--- config.mk ---
export PLATFORM = asap7
export DESIGN_NAME = remote_link_arbiter
export DESIGN_NICKNAME = d
export VERILOG_FILES = /design/src/rtl/remote_link_arbiter.sv
export SDC_FILE = /design/constraint.sdc
export NUM_CORES = 1
export LEC_CHECK = 0
export ABC_AREA = 1
export BUFFER_PORTS_ARGS = -buffer_cell BUFx2_ASAP7_75t_R
export CAP_MARGIN = 20
export CORE_MARGIN = 2
export CORE_UTILIZATION = 49
export CORNER = BC
export DETAILED_ROUTE_END_ITERATION = 7
export PLACE_DENSITY_LB_ADDON = 0.05
export SETUP_SLACK_MARGIN = 2.0
export SKIP_LAST_GASP = 1
export SLEW_MARGIN = 20
export SYNTH_ARGS = -nofsm -noshare
export SYNTH_HDL_FRONTEND = slang
export SYNTH_SLANG_ARGS = --single-unit
--- constraint.sdc ---
# times in ps, capacitances in fF
create_clock -name clk -period 290 [get_ports clk]
set_input_delay 58 -clock clk [delete_from_list [all_inputs] [get_ports clk]]
set_output_delay 58 -clock clk [all_outputs]
set_load 1 [all_outputs]
--- src/rtl/remote_link_arbiter.sv ---
// Round-robin arbiter sharing one byte-serial remote link between two requesters.
// A grant covers an optional ID header byte, CMD_BYTES command bytes and RSP_BYTES response bytes.
module remote_link_arbiter #(
  parameter int unsigned CMD_BYTES = 8,
  parameter int unsigned RSP_BYTES = 8,
  parameter bit          HDR_EN    = 1'b1
) (
  input  logic       clk,
  input  logic       rst_n,
  input  logic       c0_req,
  output logic       c0_gnt,
  output logic       c0_full,
  input  logic       c0_wr_en,
  input  logic [7:0] c0_din,
  output logic       c0_empty,
  input  logic       c0_rd_en,
  output logic [7:0] c0_dout,
  input  logic       c1_req,
  output logic       c1_gnt,
  output logic       c1_full,
  input  logic       c1_wr_en,
  input  logic [7:0] c1_din,
  output logic       c1_empty,
  input  logic       c1_rd_en,
  output logic [7:0] c1_dout,
  input  logic       full,
  output logic       wr_en,
  output logic [7:0] din,
  input  logic       empty,
  output logic       rd_en,
  input  logic [7:0] dout
);

  localparam int unsigned MAXB = (CMD_BYTES > RSP_BYTES) ? CMD_BYTES : RSP_BYTES;
  localparam int unsigned CW   = $clog2(MAXB + 1);
  localparam logic [CW-1:0] CMD_LAST = CW'(CMD_BYTES - 1);
  localparam logic [CW-1:0] RSP_LAST = CW'(RSP_BYTES - 1);

  typedef enum logic [1:0] {IDLE, HDR, CMD, RSP} state_t;

  state_t        state;
  logic          owner;
  logic          last;
  logic [CW-1:0] cnt;
  logic          own_wr;
  logic          own_rd;
  logic [7:0]    own_din;

  always_comb begin
    own_wr  = owner ? c1_wr_en : c0_wr_en;
    own_rd  = owner ? c1_rd_en : c0_rd_en;
    own_din = owner ? c1_din   : c0_din;
    wr_en   = 1'b0;
    din     = '0;
    rd_en   = 1'b0;
    case (state)
      HDR: begin
        wr_en = ~full;
        din   = {7'b0, owner};
      end
      CMD: begin
        wr_en = own_wr & ~full;
        din   = own_din;
      end
      RSP: rd_en = own_rd & ~empty;
      default: ;
    endcase
  end

  assign c0_gnt   = (state != IDLE) & ~owner;
  assign c1_gnt   = (state != IDLE) &  owner;
  // Only the owner sees the real link flags; the other side is held off as full/empty.
  assign c0_full  = (state == CMD && !owner) ? full  : 1'b1;
  assign c1_full  = (state == CMD &&  owner) ? full  : 1'b1;
  assign c0_empty = (state == RSP && !owner) ? empty : 1'b1;
  assign c1_empty = (state == RSP &&  owner) ? empty : 1'b1;
  assign c0_dout  = dout;
  assign c1_dout  = dout;

  always_ff @(posedge clk or negedge rst_n) begin
    if (!rst_n) begin
      state <= IDLE;
      owner <= 1'b0;
      last  <= 1'b1;
      cnt   <= '0;
    end else begin
      case (state)
        IDLE: begin
          if (c0_req || c1_req) begin
            owner <= (c0_req && c1_req) ? ~last : c1_req;
            state <= HDR_EN ? HDR : CMD;
            cnt   <= '0;
          end
        end
        HDR: if (!full) state <= CMD;
        CMD: begin
          if (wr_en) begin
            if (cnt == CMD_LAST) begin
              cnt   <= '0;
              state <= RSP;
            end else begin
              cnt <= cnt + 1'b1;
            end
          end
        end
        RSP: begin
          if (rd_en) begin
            if (cnt == RSP_LAST) begin
              cnt   <= '0;
              last  <= owner;
              state <= IDLE;
            end else begin
              cnt <= cnt + 1'b1;
            end
          end
        end
        default: state <= IDLE;
      endcase
    end
  end

endmodule

==> results.ini, run 1 <==
[final_layout]
final_cells = 201
final_area_um2 = 17.2
fillerInstances = 152
post-route-util_pct = 63.5
final_nets = 199
syn2layout_area_growth_pct = 21.5
final_layout_size_suffix_gt1_share_pct = 36.2
n_antenna_cell = 0

[synth]
synth_top_cell_area_share_pct = 21.4
synth.distinct_cells = 25
synth-async-reset-ratio_pct = 100
synthFlopType = DFFASRHQNx1
syn-instance-count = 131
yosys-top-cells-area = DFFASRHQNx1 (21%), NAND2x1 (11%), NOR2x1 (9.2%)
yosys_warnings = 1
synth.most_common_cell = INVx1
ys_ff_latch = 8
synth_area_um2 = 14.2
netlist_top_cells_count = INVx1 (19), NAND2x1 (18), BUFx2 (16)
syn_area_per_cell_um2 = 0.108
synth.largest_area_cell = DFFASRHQNx1
yosysSeqAreaShare_pct = 21.4

[place]
place_area_um2 = 17.0
pre_cts_slack_ps = 63.9
io_buffers = 41
gp_congestion = 0.497
hpwlAfterDp_um = 298
dpl.cell_count = 198

[drt]
vias = 1106
drc = 0
drt-pass1-iter-count = 2
route.m3.wl_um = 130
avgRoutedWirePerCell_um = 1.58
m4WireLength_um = 36
ant_nets = 0
drtIter0Drc = 17
avgViaCountPerCell = 5.50
drt-total-wl_um = 318
routedLengthm2_um = 106

[setup_path]
cp-endpoint = din[0]
reg2reg_depth = 7
cp-end-kind = output pin
critPathRequiredTime_ps = 232
critPathLaunch = state[0]
path_buf_inv = 1
cp_slowest_stage_delay_ps = 66
reg2reg_from = owner
cp-start-kind = flop
path_cells = NAND2x1 -> NOR2x1 -> AO32x1 -> BUFx2
critPathKind = reg -> out
ff2ff_setup_slack_ps = 97
path_delay_family = flip-flops
crit_cells = 4
reg2reg_to = cnt[2]
slowest_stage = DFFASRHQNx1
worstPathMaxFanout = 9
worstPathArrival_ps = 198

[timing]
fin_tns_setup_ps = 0
fin_ws_ps = 33.7
skew_ps = 1.17
clock.fmax_mhz = 3900
max_slew_margin_pct = 71.8
hold_violations = 0
worst_pin_slew_ps = 90.3
period_needed_ps = 256
hold_slack_ps = 27.1
post-route-period-util_pct = 88.4
finalMaxSlewViolations = 0
setup_violations = 0
rsz0062_at_grt = no

[clock_tree]
h-tree-depth = 1
cts_tree = done
cts_sinks = 8
post_cts_resized = 0
path_clk_slew_ps = 10
clock_latency_ps = 27
clock_path_buffers = 2
cts_buffers = 3
cts_setup_buffers = 0
postCtsHoldBufs = 0
cts-root-buf = BUFx2

[die]
num_rows = 19
coreArea_um2 = 27.1
die_area_um2 = 88.0
dieWidth_um = 9.38
io_pins = 66
die_height_um = 9.38
initial_core_util_pct = 52.3

[flow_run]
max_cap_viol_count = 0

[grt]
grt_usage_pct = 4.38
grt_first_pass_wirelength_um = 500
grt_max_degree = 11
grt.overflow.total = 0
first_global_vias = 1083

[power]
power_mw = 0.447
power_density_nw_per_um2 = 25900
p_leak_nw = 8.95
ir_drop_v = 0.0112

[hold_path]
hold_path_class = in -> async

[outcome]
status = completed

## routing by layer
layer	track usage (%)	vias to the layer above
M1	-	453
M2	7.87	534
M3	7.79	59
M4	2.22	56
M5	3.89	2
M6	0	2
M7	0	-
## final cells by class
cell class,instances,area (um^2),area share [%]
clock buffers,3,0.219,1.27
inverters,23,1.11,6.42
multi-input cells,79,8.35,48.4
flip-flops and latches,8,3.03,17.6
well taps,38,1.11,6.42
tie cells,8,0.350,2.03
repair buffers,42,3.08,17.8
## layout by cell type (no fill, tap or decap), types with 4 or more instances in the layout
cell type / instances
AO22x1: 7
AOI21x1: 9
BUFx2: 44
DFFASRHQNx1: 8
INVx1: 19
NAND2x1: 18
NAND3x1: 4
NOR2x1: 15
OAI21x1: 9
TIEHIx1: 8
## how the worst min path moves through the flow
stage	slack, ps	to	from
2_1_floorplan	32	last	rst_n
3_3_place_gp	37	cnt[3]	cnt[3]
3_5_place_dp	37	cnt[3]	cnt[3]
4_1_cts	27	state[0]	rst_n
5_1_grt	27	state[1]	rst_n
6_report	27	cnt[1]	rst_n
## registers in the layout, indices dropped and copies added, names as in the netlist
name,flops
cnt,4
state,2
owner,1
last,1
## cell families (layout without fill, tap and decap cells)
family / Yosys count / in the layout / share of synthesized area (%)
AOI/OAI and AO/OA: 30 / 30 / 25.2
buffers and inverters: 43 / 68 / 19.5
and+or+nand+nor: 48 / 48 / 32.5
xor gates and xnor gates: 1 / 1 / 1.13
other: 1 / 8 / 0.308
DFF: 8 / 8 / 21.4
## power breakdown
| part | total (mW) | switching (mW) | leakage (nW) | internal, mW |
|---|---|---|---|---|
| clock network | 0.0266 | 0.0128 | 0.130 | 0.0138 |
| logic | 0.334 | 0.199 | 7.95 | 0.135 |
| registers | 0.0867 | 0.0298 | 0.873 | 0.0569 |
(Power assumes the default switching activity.)
==> inputs of run 2 (changes only) <==
- CORE_UTILIZATION: 49 -> 41
==> run 2 against run 1 <==
Against the previous run:
- sequential power is 1% higher
- largest cell class unchanged
- worst setup slack worse by 2.3 ps
- die area is 11% higher
- cell count is 2.0% higher
- global-route usage is 0.079 points lower
- power hardly changed
- critical endpoint unchanged
- critical path type unchanged
==> results.ini, run 2 (synthesis results as in run 1) <==
[clock_tree]
cts_buffers = 3
path_clk_slew_ps = 12
clock_latency_ps = 28
h-tree-depth = 1
cts_tree = done
cts_sinks = 8
post_cts_resized = 0
postCtsHoldBufs = 0
cts-root-buf = BUFx2
cts_setup_buffers = 0
clock_path_buffers = 2

[die]
initial_core_util_pct = 42.9
die_area_um2 = 97.7
io_pins = 66
dieWidth_um = 9.89
coreArea_um2 = 33.1
die_height_um = 9.89
num_rows = 21

[drt]
vias = 1073
drt-total-wl_um = 334
drtIter0Drc = 30
ant_nets = 0
drt-pass1-iter-count = 2
avgViaCountPerCell = 5.23
drc = 0
avgRoutedWirePerCell_um = 1.63

[power]
power.internal_mw = 0.206
clkPwrFrac_pct = 6.2
power_density_nw_per_um2 = 25800
combPwrFrac_pct = 74.2
p_sw_share_pct = 54.0
p_leak_nw = 8.95
power_frac_seq_pct = 19.6
p_switching_mw = 0.242
ir_drop_v = 0.0109

[place]
pre_cts_slack_ps = 61.1
gp_congestion = 0.503
io_buffers = 41
hpwlAfterDp_um = 303
place_area_um2 = 17.1

[setup_path]
worstPathMaxFanout = 9
worstPathArrival_ps = 201
critPathKind = reg -> out
slowest_stage = DFFASRHQNx1
path_cells = NAND2x1 -> NOR2x1 -> AO32x1 -> BUFx2
path_delay_family = flip-flops
cp-end-kind = output pin
cp_slowest_stage_delay_ps = 66
cp-start-kind = flop
path_buf_inv = 1
critPathRequiredTime_ps = 232

[final_layout]
syn2layout_area_growth_pct = 22.3
n_antenna_cell = 0
reg_top3 = cnt x4, state x2
fillerInstances = 205
final_layout_size_suffix_gt1_share_pct = 36.2
final_nets = 199
final_cell_mix = BUFx2 (44), INVx1 (19), NAND2x1 (18)
layout_commonest_cell = BUFx2
max_flop_register = cnt
largest_reg_flops = 4
final_area_um2 = 17.4

[grt]
grt_first_pass_wirelength_um = 547
grt_max_degree = 11
grt_use_m2_pct = 8.71
gr-usage-m4_pct = 2.99
first_global_vias = 1095
top_usage_layer = M2
grt.overflow.total = 0
grt_usage_pct = 4.31
grt_util_m3_pct = 7.77

[timing]
max_slew_margin_pct = 70.7
setup_violations = 0
fin_tns_setup_ps = 0
clock.fmax_mhz = 3870
hold_violations = 0
post-route-period-util_pct = 89.2
hold_slack_ps = 26.8
worst_pin_slew_ps = 93.8
fin_ws_ps = 31.5
finalMaxSlewViolations = 0
rsz0062_at_grt = no
period_needed_ps = 259
skew_ps = 1.63

[outcome]
status = completed

[hold_path]
hold_path_class = in -> async

[flow_run]
max_cap_viol_count = 0

[run 2: routing by layer]
metal  routed length (um)  part of all wire, %  vias up
M5                     24                  7.2        6
M4                     41                   12       42
M3                    147                   44       58
M2                    120                   36      514
M6                      0                    0        0
M7                      0                    0        -
M1                      -                    -      453
[run 2: path summary, 6_finish.rpt]
| kind | from | to | slack (ps) | cells after the start |
|---|---|---|---|---|
| setup / recovery | state[0] | din[0] | 31 | 4 |
| hold / removal | rst_n | cnt[0] | 27 | 1 |
| setup reg to reg | owner | cnt[1] | 97 | 7 |
| hold reg to reg | cnt[3] | cnt[3] | 37 | 1 |
| max in group asynchronous | rst_n | last | 241 | 1 |
| min in group clk | cnt[3] | cnt[3] | 37 | 1 |
[run 2: final cells by class]
cell class | count | area, um^2 | area share, %
timing repair buffer | 42 | 3.08 | 17.7
multi-input combinational | 79 | 8.35 | 48.1
clock buffer | 3 | 0.219 | 1.26
sequential | 8 | 3.03 | 17.5
inverter | 23 | 1.11 | 6.38
tap | 42 | 1.22 | 7.05
tie | 8 | 0.350 | 2.02
[run 2: through the flow]
step / cells / util (%) / power [mW]
after floorplan: 138 / - / 0.378
after global placement: 202 / 51.9 / 0.423
after detailed placement: 202 / 51.9 / 0.426
after CTS: 205 / 52.5 / 0.454
after global routing: 205 / 52.5 / 0.473
final: 205 / 52.5 / 0.447
[run 2: worst reg2reg max path, stage by stage (launching register included)]
cell	delay [ps]
DFFASRHQNx1	77
INVx5	23
NAND2x1	13
INVx1	9
NOR2x1	16
OAI21x1	22
NAND3x1	11
NAND2x1	9
[run 2: power by group through the flow]
stage / registers, mW / clock network [mW] / logic [mW]
2_1_floorplan: 0.0666 / 0 / 0.311
6_report: 0.0877 / 0.0278 / 0.332
5_1_grt: 0.0896 / 0.0303 / 0.353
3_5_place_dp: 0.0892 / 0 / 0.337
3_3_place_gp: 0.0882 / 0 / 0.335
4_1_cts: 0.0883 / 0.0284 / 0.338
==> inputs of run 3 (changes only) <==
- REMOVE_ABC_BUFFERS: default -> 1
- SLEW_MARGIN: 20 -> 30
==> run 3 against run 2 <==
Against the previous run:
- final area did not move
- worst setup slack better by 1.2 ps
- register-to-register slack about the same
- flip-flop and latch count did not move
- sequential share of layout area stayed put
- worst hold slack better by 0.50 ps
- largest power group unchanged
- die area did not move
- non-clock buffer count did not move
==> results.ini, run 3 (synthesis results as in run 1) <==
[outcome]
status = completed

[clock_tree]
cts_sinks = 8
h-tree-depth = 1
cts_setup_buffers = 0
clock_path_buffers = 2
post_cts_resized = 0
cts-root-buf = BUFx2
path_clk_slew_ps = 11
cts_tree = done
clock_latency_ps = 27
cts_buffers = 3
postCtsHoldBufs = 0

[timing]
period_needed_ps = 257
fin_tns_setup_ps = 0
max_slew_margin_pct = 71.2
skew_ps = 1.30
setup_violations = 0
clock.fmax_mhz = 3890
worst_pin_slew_ps = 92.3
hold_violations = 0
rsz0062_at_grt = no
finalMaxSlewViolations = 0
post-route-period-util_pct = 88.7

[drt]
m4WireLength_um = 32
ant_nets = 0
drtIter0Drc = 16
avgViaCountPerCell = 5.23
route.m3.wl_um = 122
drt-total-wl_um = 317
drc = 0
routedLengthm2_um = 128
drt-pass1-iter-count = 2
vias = 1072
avgRoutedWirePerCell_um = 1.55

[place]
io_buffers = 41
place_area_um2 = 17.1
hpwlAfterDp_um = 288
gp_congestion = 0.491

[setup_path]
critPathLaunch = state[0]
cp-end-kind = output pin
slowest_stage = DFFASRHQNx1
path_cells = NAND2x1 -> NOR2x1 -> AO32x1 -> BUFx2
critPathRequiredTime_ps = 232
critPathKind = reg -> out
reg2reg_from = owner
cp_slowest_stage_delay_ps = 66
cp-start-kind = flop
worstPathArrival_ps = 199
worstPathMaxFanout = 9

[final_layout]
layout_commonest_cell = BUFx2
n_antenna_cell = 0
final_nets = 199
final_layout_size_suffix_gt1_share_pct = 36.2
largest_reg_flops = 4
post-route-util_pct = 52.5
final_area_um2 = 17.4
max_flop_register = cnt
syn2layout_area_growth_pct = 22.3
final_cell_mix = BUFx2 (44), INVx1 (19), NAND2x1 (18)
reg_top3 = cnt x4, state x2

[grt]
grt_usage_pct = 3.84
grt_first_pass_wirelength_um = 501
grt_max_degree = 11
top_usage_layer = M2
first_global_vias = 1031
gr-usage-m4_pct = 1.84
grt_util_m3_pct = 6.71
grt_use_m2_pct = 8.21
grt.overflow.total = 0

[power]
power_density_nw_per_um2 = 25700
power_frac_seq_pct = 19.5
power_mw = 0.447
power.internal_mw = 0.206
p_leak_nw = 8.95
clkPwrFrac_pct = 6.0
combPwrFrac_pct = 74.6
p_switching_mw = 0.241
p_sw_share_pct = 54.0
ir_drop_v = 0.0112

[die]
die_area_um2 = 97.7
die_height_um = 9.89
coreArea_um2 = 33.1
io_pins = 66
dieWidth_um = 9.89
num_rows = 21
initial_core_util_pct = 42.9

[flow_run]
max_cap_viol_count = 0

[hold_path]
hold_path_class = in -> async

-- run 3: routing by layer --
| metal | vias up | part of all wire, % |
|---|---|---|
| M1 | 453 | - |
| M2 | 522 | 40 |
| M3 | 49 | 38 |
| M4 | 32 | 10 |
| M5 | 16 | 7.9 |
| M6 | 0 | 2.2 |
| M7 | - | 0 |
-- run 3: layout make-up --
class	count	area, um^2
timing repair buffer	42	3.08
fill	217	15.7
multi-input combinational	79	8.35
tie	8	0.350
inverter	23	1.11
sequential	8	3.03
clock buffer	3	0.219
tap	42	1.22
-- run 3: worst paths after layout --
kind,endpoint,slack [ps],depth (start not counted)
min,cnt[0],27,1
min reg2reg,cnt[3],38,1
min in group clk,cnt[3],38,1
max,din[0],33,4
max in group asynchronous,last,242,1
max reg2reg,cnt[2],96,7
-- run 3: critical path, delay by kind of cell, from the launching register on --
family / cells / cell delay [ps]
flip-flops: 1 / 66
AND/OR/NAND/NOR: 2 / 61
AO/OA/AOI/OAI: 1 / 30
buffers and inverters: 1 / 14
-- run 3: stage by stage --
step	cells	setup WS, ps	hold WS [ps]
2_1_floorplan	118	72.2	32.2
3_3_place_gp	202	65.1	36.6
3_5_place_dp	202	62.3	37.8
4_1_cts	205	31.7	27.4
5_1_grt	205	23.5	27.3
6_report	205	32.7	27.3
-- run 3: power groups by stage --
stage	combinational, mW	sequential (mW)	clock [mW]
detailed placement	0.337	0.0882	0
global route	0.352	0.0884	0.0289
CTS	0.338	0.0874	0.0270
finish	0.333	0.0870	0.0266
floorplan	0.259	0.0931	0
global placement	0.336	0.0875	0
